### src/rtl/adder_pipelined.sv
// Pipelined WIDTH-bit adder/subtractor. The carry chain is cut into STAGES slices of
// CHUNK bits; each stage adds its slice and forwards the rest of the beat downstream.
// Flow control is a per-stage valid bit with a combinational ready chain.
module adder_pipelined #(
  parameter int unsigned WIDTH  = 8,
  parameter int unsigned STAGES = 2
) (
  input  logic             clk,
  input  logic             rst_n,
  input  logic             in_valid,
  output logic             in_ready,
  input  logic [WIDTH-1:0] a,
  input  logic [WIDTH-1:0] b,
  input  logic             cin,
  input  logic             sub,
  output logic             out_valid,
  input  logic             out_ready,
  output logic [WIDTH-1:0] sum,
  output logic             cout,
  output logic             ovf
);

  localparam int CHUNK = int'((WIDTH + STAGES - 1) / STAGES);
  localparam int LAST  = int'(STAGES) - 1;

  // Per-stage beat state: raw operands, partially completed sum, slice carry, op select
  logic [STAGES-1:0] valid_q;
  logic [WIDTH-1:0]  a_q   [STAGES];
  logic [WIDTH-1:0]  b_q   [STAGES];
  logic [WIDTH-1:0]  sum_q [STAGES];
  logic [STAGES-1:0] carry_q;
  logic [STAGES-1:0] sub_q;

  logic [STAGES-1:0] ready;
  logic [STAGES-1:0] valid_in;
  logic [STAGES-1:0] sub_in;
  logic [STAGES-1:0] carry_d;
  logic [WIDTH-1:0]  a_in  [STAGES];
  logic [WIDTH-1:0]  b_in  [STAGES];
  logic [WIDTH-1:0]  sum_d [STAGES];

  // Ready chain: a stage can take a beat if it is empty or the stage after it moves
  always_comb begin
    logic r;
    ready = '0;
    r     = out_ready;
    for (int k = LAST; k >= 0; k--) begin
      r        = ~valid_q[k] | r;
      ready[k] = r;
    end
  end

  assign in_ready = ready[0];

  // Stage inputs and slice arithmetic; bits outside a stage's slice pass through
  always_comb begin
    logic             c;
    logic [WIDTH-1:0] bx;
    int               p;
    valid_in = '0;
    sub_in   = '0;
    carry_d  = '0;
    for (int k = 0; k < int'(STAGES); k++) begin
      p = (k == 0) ? 0 : k - 1;
      if (k == 0) begin
        valid_in[k] = in_valid;
        a_in[k]     = a;
        b_in[k]     = b;
        sub_in[k]   = sub;
        sum_d[k]    = '0;
        c           = sub | cin;
      end else begin
        valid_in[k] = valid_q[p];
        a_in[k]     = a_q[p];
        b_in[k]     = b_q[p];
        sub_in[k]   = sub_q[p];
        sum_d[k]    = sum_q[p];
        c           = carry_q[p];
      end
      bx = b_in[k] ^ {WIDTH{sub_in[k]}};
      for (int i = 0; i < int'(WIDTH); i++) begin
        if (i >= k * CHUNK && i < (k + 1) * CHUNK) begin
          sum_d[k][i] = a_in[k][i] ^ bx[i] ^ c;
          c           = (a_in[k][i] & bx[i]) | (c & (a_in[k][i] ^ bx[i]));
        end
      end
      carry_d[k] = c;
    end
  end

  // Stage registers: a stage holds while its downstream neighbour is stalled
  always_ff @(posedge clk) begin
    if (!rst_n) begin
      valid_q <= '0;
      carry_q <= '0;
      sub_q   <= '0;
      for (int k = 0; k < int'(STAGES); k++) begin
        a_q[k]   <= '0;
        b_q[k]   <= '0;
        sum_q[k] <= '0;
      end
    end else begin
      for (int k = 0; k < int'(STAGES); k++) begin
        if (ready[k]) begin
          valid_q[k] <= valid_in[k];
          a_q[k]     <= a_in[k];
          b_q[k]     <= b_in[k];
          sum_q[k]   <= sum_d[k];
          carry_q[k] <= carry_d[k];
          sub_q[k]   <= sub_in[k];
        end
      end
    end
  end

  // Outputs from the final stage; overflow uses the effective (possibly inverted) B sign
  always_comb begin
    logic b_msb;
    b_msb     = b_q[LAST][WIDTH-1] ^ sub_q[LAST];
    out_valid = valid_q[LAST];
    sum       = sum_q[LAST];
    cout      = carry_q[LAST];
    ovf       = (a_q[LAST][WIDTH-1] == b_msb) & (sum_q[LAST][WIDTH-1] != a_q[LAST][WIDTH-1]);
  end

endmodule

### config.mk
export PLATFORM = asap7
export DESIGN_NAME = adder_pipelined
export DESIGN_NICKNAME = d
export VERILOG_FILES = /design/src/rtl/adder_pipelined.sv
export SDC_FILE = /design/constraint.sdc
export NUM_CORES = 1
export LEC_CHECK = 0
export ABC_AREA = 1
export BUFFER_PORTS_ARGS = -buffer_cell BUFx2_ASAP7_75t_R
export CAP_MARGIN = 0
export CORE_MARGIN = 1
export CORE_UTILIZATION = 50
export CORNER = BC
export CTS_CLUSTER_SIZE = 24
export DETAILED_ROUTE_END_ITERATION = 7
export PLACE_DENSITY = 0.73
export SLEW_MARGIN = 20
export SYNTH_ARGS = -nofsm -noshare
export SYNTH_HDL_FRONTEND = slang
export SYNTH_SLANG_ARGS = --single-unit
### constraint.sdc
# times in ps, capacitances in fF
create_clock -name clk -period 210 [get_ports clk]
set_input_delay 21 -clock clk [delete_from_list [all_inputs] [get_ports clk]]
set_output_delay 21 -clock clk [all_outputs]
set_load 10 [all_outputs]
### asap7_excerpts/config.mk
# From asap7/config.mk (excerpt)
# A value set with ?= is a default, which the design's own settings replace.
export DONT_USE_CELLS          = *x1p*_ASAP7* *xp*_ASAP7*
export DONT_USE_CELLS          += SDF* ICG*
export IO_PLACER_H             ?= M4
export IO_PLACER_V             ?= M5
export MIN_ROUTING_LAYER       ?= M2
export MIN_CLK_ROUTING_LAYER   ?= M4
export MAX_ROUTING_LAYER       ?= M7
### asap7_excerpts/tech.lef
# From asap7/lef/asap7_tech_1x_201209.lef (excerpt)
LAYER M1
  TYPE ROUTING ;
  DIRECTION VERTICAL ;
  PITCH 0.036 ;
  WIDTH 0.018 ;
END M1
LAYER M2
  TYPE ROUTING ;
  DIRECTION HORIZONTAL ;
  WIDTH 0.018 ;
  PITCH 0.045 0.036 ;
END M2
LAYER M3
  TYPE ROUTING ;
  DIRECTION VERTICAL ;
  PITCH 0.036 ;
  WIDTH 0.018 ;
END M3
LAYER M4
  TYPE ROUTING ;
  DIRECTION HORIZONTAL ;
  PITCH 0.048 ;
  WIDTH 0.024 ;
END M4
LAYER M5
  TYPE ROUTING ;
  DIRECTION VERTICAL ;
  PITCH 0.048 ;
  WIDTH 0.024 ;
END M5
LAYER M6
  TYPE ROUTING ;
  DIRECTION HORIZONTAL ;
  PITCH 0.064 ;
  WIDTH 0.032 ;
END M6
LAYER M7
  TYPE ROUTING ;
  DIRECTION VERTICAL ;
  PITCH 0.064 ;
  WIDTH 0.032 ;
  TYPE ROUTING ;
  DIRECTION VERTICAL ;
END M7
# From asap7/lef/asap7sc7p5t_28_R_1x_220121a.lef (excerpt)
SITE asap7sc7p5t
  CLASS CORE ;
  SIZE 0.054 BY 0.270 ;
END asap7sc7p5t
### asap7_excerpts/setRC.tcl
# From asap7/setRC.tcl (excerpt)
# Resistance in kohm and capacitance in fF, per um of wire. Final timing uses extracted values instead.
set_layer_rc -layer M2 -resistance 4.62311E-02 -capacitance 1.84542E-01
set_layer_rc -layer M3 -resistance 3.63251E-02 -capacitance 1.53955E-01
set_layer_rc -layer M4 -resistance 2.03083E-02 -capacitance 1.89434E-01
set_layer_rc -layer M5 -resistance 1.93005E-02 -capacitance 1.71593E-01
set_layer_rc -layer M6 -resistance 1.18619E-02 -capacitance 1.76146E-01
set_layer_rc -layer M7 -resistance 1.25311E-02 -capacitance 1.47030E-01
set_wire_rc -signal -resistance 3.23151E-02 -capacitance 1.73323E-01
set_wire_rc -clock -resistance 5.13971E-02 -capacitance 1.44549E-01
### asap7_excerpts/cells.lib
/* Parts of the Liberty data used for synthesis and timing (excerpt, values as in the source).
   Cells: for some kinds of gate, the type with the most instances after synthesis (run 1). Some
   cells of the worst setup path after layout (run 1) are included. Some of that path's arcs have
   their delay table, with only the index points near the path's slews and loads. Where several
   tables fit an arc's edges, the slowest sets its delay; tables that set no delay on this path are
   left out. All files have the units and conditions of the first. Everything else is left out. */
/* asap7/lib/NLDM/asap7sc7p5t_INVBUF_RVT_FF_nldm_220122.lib.gz */
library (asap7sc7p5t_INVBUF_RVT_FF_nldm_211120) {
  delay_model : table_lookup;
  capacitive_load_unit (1,ff);
  leakage_power_unit : "1pW";
  time_unit : "1ps";
  voltage_unit : "1V";
  nom_temperature : 0;
  nom_voltage : 0.77;
  operating_conditions (PVT_0P77V_0C) {
    process : 1;
    temperature : 0;
    voltage : 0.77;
  }
  lu_table_template (delay_template_7x7_x1) {
    variable_1 : input_net_transition;
    variable_2 : total_output_net_capacitance;
  }
  cell (INVx1_ASAP7_75t_R) {
    area : 0.04374;
    leakage_power () {
      value : 32.6162;
    }
    pin (Y) {
      direction : output;
      function : "!A";
      max_capacitance : 46.08;
      timing () {
        related_pin : "A";
        timing_sense : negative_unate;
        timing_type : combinational;
        cell_fall (delay_template_7x7_x1) {
          index_1 ("20, 40");
          index_2 ("0.72, 1.44");
          values ( \
            "7.4414, 10.1602", \
            "9.35102, 13.0167" \
          );
        }
      }
    }
    pin (A) {
      direction : input;
      capacitance : 0.683716;
    }
  }
}
/* asap7/lib/NLDM/asap7sc7p5t_OA_RVT_FF_nldm_211120.lib.gz */
library (asap7sc7p5t_OA_RVT_FF_nldm_211120) {
  lu_table_template (delay_template_7x7_x1) {
    variable_1 : input_net_transition;
    variable_2 : total_output_net_capacitance;
  }
  cell (OAI22x1_ASAP7_75t_R) {
    area : 0.1458;
    pin (Y) {
      direction : output;
      function : "(!A1 * !A2) + (!B1 * !B2)";
      max_capacitance : 46.08;
      timing () {
        related_pin : "B1";
        timing_sense : negative_unate;
        timing_type : combinational;
        when : "(A1 * A2 * !B2)";
        cell_rise (delay_template_7x7_x1) {
          index_1 ("5, 10, 20, 40");
          index_2 ("0.72, 1.44");
          values ( \
            "9.0792, 10.9483", \
            "10.254, 12.1332", \
            "12.2839, 14.3653", \
            "15.2941, 17.7938" \
          );
        }
      }
    }
    pin (A1) {
      direction : input;
      capacitance : 1.19764;
    }
    pin (A2) {
      direction : input;
      capacitance : 1.33519;
    }
    pin (B1) {
      direction : input;
      capacitance : 1.10439;
    }
    pin (B2) {
      direction : input;
      capacitance : 1.24926;
    }
  }
}
/* asap7/lib/NLDM/asap7sc7p5t_SIMPLE_RVT_FF_nldm_211120.lib.gz */
library (asap7sc7p5t_SIMPLE_RVT_FF_nldm_250407) {
  lu_table_template (delay_template_7x7) {
    variable_1 : input_net_transition;
    variable_2 : total_output_net_capacitance;
  }
  cell (FAx1_ASAP7_75t_R) {
    area : 0.20412;
    pin (CON) {
      direction : output;
      function : "(!A * !B) + (!A * !CI) + (!B * !CI)";
      max_capacitance : 46.08;
      timing () {
        related_pin : "A";
        timing_sense : negative_unate;
        timing_type : combinational;
        when : "(B * !CI)";
        cell_rise (delay_template_7x7) {
          index_1 ("5, 10, 20, 40");
          index_2 ("1.44, 2.88");
          values ( \
            "17.826, 25.3027", \
            "19.193, 26.6919", \
            "21.6702, 29.188", \
            "25.9933, 33.9715" \
          );
        }
      }
    }
    pin (SN) {
      direction : output;
      function : "(A * B * !CI) + (A * !B * CI) + (!A * B * CI) + (!A * !B * !CI)";
      max_capacitance : 46.08;
    }
    pin (A) {
      direction : input;
      capacitance : 2.04328;
    }
    pin (B) {
      direction : input;
      capacitance : 2.24198;
    }
    pin (CI) {
      direction : input;
      capacitance : 1.65129;
    }
  }
  cell (NAND2x1_ASAP7_75t_R) {
    area : 0.08748;
    cell_leakage_power : 73.0228;
    leakage_power () {
      value : 73.0228;
    }
    pin (Y) {
      direction : output;
      function : "(!A) + (!B)";
      max_capacitance : 46.08;
    }
    pin (A) {
      direction : input;
      capacitance : 1.07898;
    }
    pin (B) {
      direction : input;
      capacitance : 1.08055;
    }
  }
}
/* asap7/lib/NLDM/asap7sc7p5t_SEQ_RVT_FF_nldm_220123.lib */
library (asap7sc7p5t_SEQ_RVT_FF_nldm_220123) {
  lu_table_template (delay_template_7x7) {
    variable_1 : input_net_transition;
    variable_2 : total_output_net_capacitance;
  }
  cell (DFFHQNx1_ASAP7_75t_R) {
    area : 0.2916;
    leakage_power () {
      value : 150.698;
    }
    pin (QN) {
      direction : output;
      function : "IQN";
      max_capacitance : 46.08;
      timing () {
        related_pin : "CLK";
        timing_sense : non_unate;
        timing_type : rising_edge;
        cell_rise (delay_template_7x7) {
          index_1 ("10, 20, 40");
          index_2 ("1.44, 2.88");
          values ( \
            "38.6193, 44.0722", \
            "41.225, 46.6707", \
            "44.9369, 50.3807" \
          );
        }
      }
    }
    pin (CLK) {
      direction : input;
      capacitance : 0.52201;
    }
    pin (D) {
      direction : input;
      capacitance : 0.62135;
    }
    ff (IQN,IQNN) {
      clocked_on : "CLK";
      next_state : "!D";
    }
  }
}
# Use of the excerpt's cells after synthesis (run 1)
# synth_cells_by_type
lib_cell,n,area_um2
INVx1,38,1.662
DFFHQNx1,28,8.165
NAND2x1,26,2.274
OAI22x1,12,1.750
FAx1,8,1.633
other types (16),46,6.342
total,158,21.826

# Cell delays on the worst setup path of the routed design (run 1)
# Loads are pin plus wire capacitance. Wire resistance can move a delay away from a plain table lookup.
# layout_path_start
kind,reg-to-reg
launch_clk_at_ps,38.5
# layout_path_arcs
lib_cell,pins,edge_in_out,wire_delay_in_ps,input_transition_ps,fanout,output_load_fF,arc_delay_ps,t_out_ps
DFFHQNx1,CLK -> QN,rise -> rise,0.0,35.7,2,1.92,45.9,84.4
XNOR2x2,A -> Y,rise -> fall,0.1,20.4,1,2.08,29.4,113.9
FAx1,A -> CON,fall -> rise,0.1,10.3,1,1.77,20.9,135.0
FAx1,CI -> CON,rise -> fall,0.2,36.9,1,0.80,19.1,154.2
INVx1,A -> Y,fall -> rise,0.1,24.8,1,1.72,13.4,167.7
FAx1,CI -> CON,rise -> fall,0.1,16.7,1,1.97,19.7,187.5
FAx1,CI -> SN,fall -> rise,0.2,29.6,1,0.75,31.6,219.2
INVx1,A -> Y,rise -> fall,0.1,28.6,1,1.17,10.2,229.5
OAI22x1,B1 -> Y,fall -> rise,0.1,12.5,1,0.70,10.7,240.2
# layout_path_end
t_arrival_ps,240.3
required_time_ps,236.4
setup_slack_ps,-3.9

==> metrics.txt, run 1 <==
First-pass DRT Iterations=2; synth top area cells=DFFHQNx1 (37%), NAND2x1 (10%), NAND3x1 (8.8%); sequential area share after synthesis=between 30% and 40%; via count=~1,400; Top FF cell, synth=DFFHQNx1; DP HPWL=268 um; RSZ-0062 raised after global routing=yes; Post-CTS Setup Bufs=0; FP Rows=24; Synth cell types=21; clock latency on the worst-skew pair=39 ps; setup ws final=-3.86 ps; share of layout cells above drive strength 1=between 30% and 40%; die height=between 8 and 9 um; Max Cap Viol=0; power per cell area=approximately 19,000 nW/um^2; GRT Total Usage=under 10%; min-delay src=in_valid; Ys Warns=1; total routed wirelength=331 um; CP Launch Point=b_q[0][4]; vias in the first global route=roughly 1,400; post-synthesis adder-cell area fraction=7.48%; I/O pin total=34; Clk Tree Root Cell=BUFx2; Req. time, crit path=around 240 ps; total congestion overflow=0; Tcrit/Tclk final=102%; largest net degree at the start of global routing=16; overall power=roughly 500 uW; Layout Skew=3.91 ps; syn nets=188; Util after Layout=61.8%; slew at the pin closest to its max-slew limit=around 110 ps; Finish-stage setup viols=1; final instance area=26.2 um^2; die area=74.1 um^2; CTS tree=done; core footprint=around 42 um^2; Worst setup SP type=flip-flop; critical path peak fanout=2; cell taking the most area after synthesis=DFFHQNx1; Seq cells post-synth=28; Slowest cell on crit path=DFFHQNx1; Slew Limit Headroom=64.8%; worst reg2reg setup slack=-4 ps; DIE WIDTH=around 8.6 um; routed len/inst=about 1.3 um; Worst EP arrival=approximately 240 ps; vias per cell=approximately 5.4; Post-Syn Instances=between 150 and 200; TritonCTS Buffers=3; HP Class=input port to flip-flop; failing checks=setup timing; Placed Cells=around 240; Post-Synthesis Cell Area=between 20 and 25 um^2; clock transition at the registers of the reported paths=approximately 36 ps; crit path time final=214 ps; largest family of logic cells by synthesized area=simple AND/OR/NAND/NOR gates; Simple-Gate Fraction of Synth Area=~24%; drt drc=0; mean post-synth cell area=0.138 um^2; area grow syn2layout=19.9%; CP Class=flip-flop to flip-flop; initial drt markers=36; outcome=finished with violations; Compound-Gate Fraction of Synth Area=between 10% and 20%; largest stage delay on the critical path=roughly 46 ps; Placed Area=25.2 um^2; GP Congestion=between 0.5 and 0.6; H-tree levels=1; CP Capture Type=flip-flop; Initial Util=around half; antenna fix cells=0; post-synthesis xor/xnor area fraction=6.61%; Final nets=232; Reg-to-Reg Start=b_q[0][4]; max-slew violations=0; CP Cell Sequence=XNOR2x2, FAx1, FAx1, INVx1, FAx1, FAx1, INVx1, OAI22x1; Peak Freq=~4700 MHz; Finished Layout Cells=249; leakage power=14.9 nW; first-pass GRT wire length=between 500 and 600 um; post-synth top area share=between 30 and 40%; Setup WS pre-CTS=-7.21 ps; most common cell after layout, fill and taps aside=BUFx2; Final Hold Fails=0; Final ANT Viol Nets=0; I/O Buffers=33; VDD IR-drop max=3440 uV; CTS sink count=28; commonest non-fill, non-tap cells in the layout=BUFx2 (45), INVx1 (38), DFFHQNx1 (28); CTS Buffer Depth=2; async set-reset flop share out of synthesis=0%; crit-path most repeated cell=FAx1
metrics by stage:
stage               TNS (ps)  hold WS, ps
floorplan              -1.71         24.5
global placement       -1.95         34.3
detailed placement     -7.21         34.5
CTS                    -4.29         5.12
global route           -12.4         4.51
finish                 -3.86         4.93
synthesized netlist by cell type (3+ instances only):
library cell and instances:
XNOR2x2 3, INVx1 38, DFFHQNx1 28, AOI21x1 3, NAND2x1 26, XOR2x2 6
BUFx6f 4, FAx1 8, OAI22x1 12, NAND2x2 3, NAND3x1 12, BUFx2 3
layer usage:
metal	global-route usage (%)	up-vias	routed length, um
M4	1.92	20	22
M3	12.0	59	168
M5	3.28	0	18
M1	-	541	-
M7	0	-	0
M2	11.8	735	121
M6	0	0	0
critical path: cells and delay by family (launching register included):
family / cells / cell delay [ps]
AOI/OAI and AO/OA: 1 / 11
buffers and inverters: 2 / 24
adders and majority gates: 4 / 91
xor gates and xnor gates: 1 / 29
DFF: 1 / 46
registers in the layout, summed over array words and instances (netlist names):
| signal | flops |
|---|---|
| valid_q | 2 |
| b_q | 5 |
| a_q | 5 |
| sum_q | 12 |
| sub_q | 2 |
| carry_q | 2 |
kinds of logic (layout without fill, tap and decap cells):
group,after synthesis,count (layout)
AO/OA/AOI/OAI,21,21
XOR/XNOR,9,9
adder cells (fa/ha/maj),8,8
buffers and inverters,47,90
flip-flops,28,28
AND/OR/NAND/NOR,45,45
timing repair:
action | CTS | global route
setup endpoints to repair | 1 | 2
endpoints found under the hold margin | 9 | 0
hold buffers | 9 | 0
resized for setup | 0 | 0
final cells by class:
| cell class | instances | area [um^2] |
|---|---|---|
| Clock buffer | 4 | 0.335 |
| Timing Repair Buffer | 47 | 3.50 |
| Inverter | 39 | 1.74 |
| Multi-Input combinational cell | 83 | 11.0 |
| Sequential cell | 28 | 8.16 |
| Tap cell | 48 | 1.40 |
| Fill cell | 237 | 16.2 |
worst paths after layout:
kind                       end  cells past startpoint
setup / recovery  sum_q[0][15]                      8
hold / removal      valid_q[0]                      3
setup reg to reg  sum_q[0][15]                      8
hold reg to reg   sum_q[0][11]                      1
report_power, final:
part / internal, mW / switching [mW] / total (mW)
clock: 0.0311 / 0.0621 / 0.0932
combinational: 0.0629 / 0.0992 / 0.162
sequential: 0.227 / 0.0170 / 0.244
(Power assumes the default switching activity.)
==> inputs of run 2 (changes only) <==
==> constraint.sdc (replaced) <==
# times in ps, capacitances in fF
create_clock -name clk -period 210 [get_ports clk]
set_input_delay 0 -clock clk [delete_from_list [all_inputs] [get_ports clk]]
set_output_delay 0 -clock clk [all_outputs]
set_load 10 [all_outputs]
==> run 2 against run 1 <==
- largest cell class unchanged
- flip-flop and latch count stayed put
- cell area increased by 9.6%
- the run still ends with setup timing unresolved
- register-to-register slack about the same
- sequential power about the same
- combinational power increased by 9.9%
==> metrics.txt, run 2 (synthesis gave the netlist of run 1 again) <==
total congestion overflow=0 (unchanged); Worst EP arrival=240 ps (about the same); CTS sink count=28 (unchanged); Tcrit/Tclk final=102% (about the same); wl on M2=120 um (was 121 um); First-pass DRT Iterations=2 (unchanged); routed wl M3=187 um (was 168 um); clock latency on the worst-skew pair=38 ps (was 39 ps); die height=8.61 um (unchanged); CP Capture Type=flip-flop (unchanged); VDD IR-drop max=4220 uV (was 3440 uV); Slew Limit Headroom=67.5% (was 64.8%); H-tree levels=1 (unchanged); Clk Tree Root Cell=BUFx2 (unchanged); Final nets=266 (was 232); total routed wirelength=349 um (was 331 um); M4 WL=24 um (was 22 um); vias in the first global route=1,549 (was 1,395); slew at the pin closest to its max-slew limit=104 ps (was 113 ps); largest net degree at the start of global routing=17 (was 16); crit path time final=214 ps (about the same); Max Cap Viol=0 (unchanged); DIE WIDTH=8.61 um (unchanged); setup ws final=-3.69 ps (was -3.86 ps); Min Hold Slack=2.15 ps (was 4.93 ps); Layout Skew=3.57 ps (was 3.91 ps); I/O pin total=34 (unchanged); antenna fix cells=0 (unchanged); area grow syn2layout=31.4% (was 19.9%); die area=74.1 um^2 (unchanged); initial drt markers=42 (was 36); setup TNS=-3.69 ps (was -3.86 ps); CTS tree=done (unchanged); Worst setup SP type=flip-flop (unchanged); largest registers=sum_q x12, a_q x5, b_q x5 (unchanged); number of flip-flops in the largest register=12 (unchanged); commonest non-fill, non-tap cells in the layout=BUFx2 (77), INVx1 (38), DFFHQNx1 (28) (was BUFx2 (45), INVx1 (38), DFFHQNx1 (28)); Req. time, crit path=236 ps (about the same); power per cell area=17,900 nW/um^2 (was 19,100 nW/um^2); critical path peak fanout=2 (unchanged); overall power=513 uW (was 499 uW); CTS Buffer Depth=2 (unchanged); DP HPWL=268 um (about the same); Finished Layout Cells=283 (was 249); first-pass GRT wire length=617 um (was 575 um); Most flops, register=sum_q (unchanged); drt drc=0 (unchanged); max-slew violations=0 (unchanged); routed len/inst=1.23 um (was 1.33 um); GRT Total Usage=6.34% (was 5.96%); vias per cell=5.10 (was 5.44); share of layout cells above drive strength 1=43.8% (was 34.3%); worst reg2reg setup slack=-4 ps (about the same); final instance area=28.7 um^2 (was 26.2 um^2); Placed Cells=236 (unchanged); Initial Util=51.5% (unchanged); via count=1,442 (was 1,355); HP Class=input port to flip-flop (unchanged); FP Rows=24 (unchanged); Final Hold Fails=0 (unchanged); GP Congestion=0.502 (was 0.506); core footprint=42.3 um^2 (unchanged); most common cell after layout, fill and taps aside=BUFx2 (unchanged); CP Class=flip-flop to flip-flop (unchanged); Final ANT Viol Nets=0 (unchanged); Peak Freq=4680 MHz (about the same); clock transition at the registers of the reported paths=34 ps (was 36 ps); RSZ-0062 raised after global routing=yes (unchanged); Util after Layout=67.7% (was 61.8%); TritonCTS Buffers=3 (unchanged); failing checks=setup timing (unchanged); outcome=finished with violations (unchanged); Placed Area=25.2 um^2 (unchanged); Setup WS pre-CTS=1.42 ps (was -7.21 ps); Finish-stage setup viols=1 (unchanged); I/O Buffers=33 (unchanged); leakage power=16.6 nW (was 14.9 nW)
run 2: cell count changes in the layout (fill, tap and decap cells not counted):
cell	before	now
BUFx2	45	77
BUFx3	5	7
run 2: final timing paths:
path | from | endpoint | depth (start not counted)
min | rst_n | carry_q[0] | 4
max reg2reg | b_q[0][4] | sum_q[0][15] | 8
min reg2reg | sum_q[0][8] | sum_q[0][8] | 1
max | b_q[0][4] | sum_q[0][15] | 8
run 2: where the power goes:
part	internal, mW	switching, mW
registers	0.227	0.0173
logic	0.0745	0.103
clock network	0.0311	0.0598
total	0.332	0.180
run 2: what timing repair did:
item                                    in CTS  in global routing
hold buffers                                41                  0
setup buffers                                1                  1
endpoints found under the setup margin       1                  1
cloned                                       0                  0
endpoints found under the hold margin       16                  0
gates resized for setup                      0                  0
run 2: layout make-up:
cell class,instances,area [um^2]
Fill cell,219,13.7
Timing Repair Buffer,81,6.01
Clock buffer,4,0.335
Tap cell,48,1.40
Inverter,39,1.74
Multi-Input combinational cell,83,11.0
Sequential cell,28,8.16
run 2: worst max-delay path, stage by stage (launching register included):
cell	delay, ps
DFFHQNx1	47
XNOR2x2	30
FAx1	21
FAx1	19
INVx1	14
FAx1	19
FAx1	32
INVx1	10
OAI22x1	11
run 2: layer usage:
metal / part of all wire [%] / vias to the layer above / global-route usage (%)
M7: 0 / - / 0
M4: 6.9 / 17 / 2.03
M1: - / 609 / -
M5: 4.9 / 0 / 2.87
M2: 34 / 757 / 11.3
M3: 54 / 59 / 14.3
M6: 0 / 0 / 0
==> inputs of run 3 (changes only) <==
--- a/config.mk
+++ b/config.mk
@@ -8,12 +8,15 @@
 export ABC_AREA = 1
 export BUFFER_PORTS_ARGS = -buffer_cell BUFx2_ASAP7_75t_R
 export CAP_MARGIN = 0
+export CORE_ASPECT_RATIO = 0.6
 export CORE_MARGIN = 1
 export CORE_UTILIZATION = 50
 export CORNER = BC
 export CTS_CLUSTER_SIZE = 24
 export DETAILED_ROUTE_END_ITERATION = 7
 export PLACE_DENSITY = 0.73
+export RECOVER_POWER = 25
+export SETUP_SLACK_MARGIN = 5.0
 export SLEW_MARGIN = 20
 export SYNTH_ARGS = -nofsm -noshare
 export SYNTH_HDL_FRONTEND = slang
==> run 3 against run 2 <==
- the flow now finishes without violations
- final cell count down 7.4%
- cell area decreased by 3.8%
- combinational power fell by 2%
==> metrics.txt, run 3 (synthesis gave the netlist of run 1 again) <==
outcome=finished, final reports clean (was finished with violations); M4 usage=3.32% (was 2.03%); CP Cell Sequence=XNOR2x2, FAx1, FAx1, INVx1, FAx1, FAx1, INVx1, OAI22x1 (unchanged); CP Class=flip-flop to flip-flop (unchanged); Register Area=8.16 um^2 (unchanged); DP HPWL=276 um (was 268 um); crit-path most repeated cell=FAx1 (unchanged); M3 Use GR=12.4% (was 14.3%); Layout Skew=3.15 ps (was 3.57 ps); Finished Layout Cells=262 (was 283); crit path time final=209 ps (was 214 ps); largest registers=sum_q x12, a_q x5, b_q x5 (unchanged); number of flip-flops in the largest register=12 (unchanged); First-pass DRT Iterations=4 (was 2); DIE WIDTH=10.5 um (was 8.61 um); Slowest cell on crit path=DFFHQNx1 (unchanged); Min Hold Slack=2.81 ps (was 2.15 ps); first-pass GRT wire length=615 um (was 617 um); commonest non-fill, non-tap cells in the layout=BUFx2 (71), INVx1 (38), DFFHQNx1 (28) (was BUFx2 (77), INVx1 (38), DFFHQNx1 (28)); Most flops, register=sum_q (unchanged); via count=1,386 (was 1,442); Worst EP arrival=239 ps (was 240 ps); FP Rows=18 (was 24); clock transition at the registers of the reported paths=35 ps (was 34 ps); die height=7.12 um (was 8.61 um); RSZ-0062 raised after global routing=yes (unchanged); clock latency on the worst-skew pair=39 ps (was 38 ps); grt M2 use=13.8% (was 11.3%); Final nets=257 (was 266); die area=74.9 um^2 (was 74.1 um^2); core footprint=41.2 um^2 (was 42.3 um^2); Final ANT Viol Nets=0 (unchanged); area grow syn2layout=26.4% (was 31.4%); vias in the first global route=1,423 (was 1,549); Post-CTS Setup Bufs=0 (was 1); share of layout cells above drive strength 1=41.6% (was 43.8%); worst hold path cell count=5 (was 4); Initial Util=53.0% (was 51.5%); Final Hold Fails=0 (unchanged); TritonCTS Buffers=3 (unchanged); critical path peak fanout=2 (unchanged); VDD IR-drop max=5380 uV (was 4220 uV); Placed Cells=223 (was 236); routed len/inst=1.35 um (was 1.23 um); total congestion overflow=0 (unchanged); busiest grt layer=M2 (was M3); r2r worst-path depth=8 (unchanged); min-delay src=b[3] (was rst_n); area of the multi-input gates=11.0 um^2 (unchanged); antenna fix cells=0 (unchanged); most common cell after layout, fill and taps aside=BUFx2 (unchanged); vias per cell=5.29 (was 5.10); total routed wirelength=354 um (was 349 um); setup TNS=0 ps (was -3.69 ps); Tcrit/Tclk final=99.5% (was 102%); drt drc=0 (unchanged); I/O pin total=34 (unchanged); power per cell area=18,300 nW/um^2 (was 17,900 nW/um^2); initial drt markers=53 (was 42); GP Congestion=0.489 (was 0.502); Worst setup SP type=flip-flop (unchanged); H-tree levels=1 (unchanged); slew at the pin closest to its max-slew limit=107 ps (was 104 ps); leakage power=16.0 nW (was 16.6 nW); CP Launch Point=b_q[0][4] (unchanged); CTS Buffer Depth=2 (unchanged); # fillers=214 (was 219); I/O Buffers=33 (unchanged); HP Class=input port to flip-flop (unchanged); Slew Limit Headroom=66.5% (was 67.5%); largest stage delay on the critical path=45 ps (was 47 ps); Req. time, crit path=240 ps (was 236 ps); Util after Layout=66.9% (was 67.7%); Max Cap Viol=0 (unchanged); CTS sink count=28 (unchanged); Clk Tree Root Cell=BUFx2 (unchanged); CP Capture Type=flip-flop (unchanged); CTS tree=done (unchanged); Finish-stage setup viols=0 (was 1); Peak Freq=4780 MHz (was 4680 MHz); Reg-to-Reg Start=b_q[0][4] (unchanged); max-slew violations=0 (unchanged); GRT Total Usage=6.47% (was 6.34%); largest net degree at the start of global routing=17 (unchanged)
run 3: power breakdown:
group	switching (mW)	internal (mW)	leakage, nW	total (mW)
Combinational	0.103	0.0712	11.3	0.174
Sequential	0.0171	0.227	4.50	0.244
Clock	0.0632	0.0227	0.179	0.0858
Total	0.183	0.321	16.0	0.504
run 3: metal layers:
metal  routed length (um)  up-vias
M7                      0        -
M6                      0        0
M5                     18        0
M4                     35       22
M3                    165       65
M2                    133      708
M1                      -      591
run 3: worst paths after layout:
| check | endpoint | slack (ps) |
|---|---|---|
| setup reg to reg | sum_q[0][15] | 1 |
| setup / recovery | sum_q[0][15] | 1 |
| hold reg to reg | sum_q[0][11] | 36 |
| hold / removal | sum_q[0][3] | 3 |
run 3: what timing repair did:
item                                    in CTS  in global routing
hold buffers                                35                  0
hold endpoints to repair                    16                  0
resized for setup                            0                  0
gates cloned                                 0                  0
endpoints found under the setup margin       1                  2
run 3: area by class of cell:
cell class	count	area share, %
inverters	39	6.29
flip-flops and latches	28	29.6
well taps	36	3.81
clock buffers	3	0.793
clock inverters	1	0.264
repair buffers	72	19.2
multi-input cells	83	40.0
run 3: per-stage QoR:
stage                     setup slack (ps)  cell area [um^2]  total power, mW
after global placement                6.59              24.7            0.410
final                                0.972              27.6            0.504
after detailed placement              3.96              24.7            0.412
after floorplan                      -1.71              21.8            0.383
after CTS                           0.0929              27.6            0.506
after global routing                 -7.22              27.6            0.519
run 3: critical path, delay by kind of cell, from the launching register on:
kind,cells,cell delay (ps)
AO/OA/AOI/OAI,1,11
XOR/XNOR,1,29
adder cells (fa/ha/maj),4,90
flip-flops,1,45
buffers and inverters,2,24
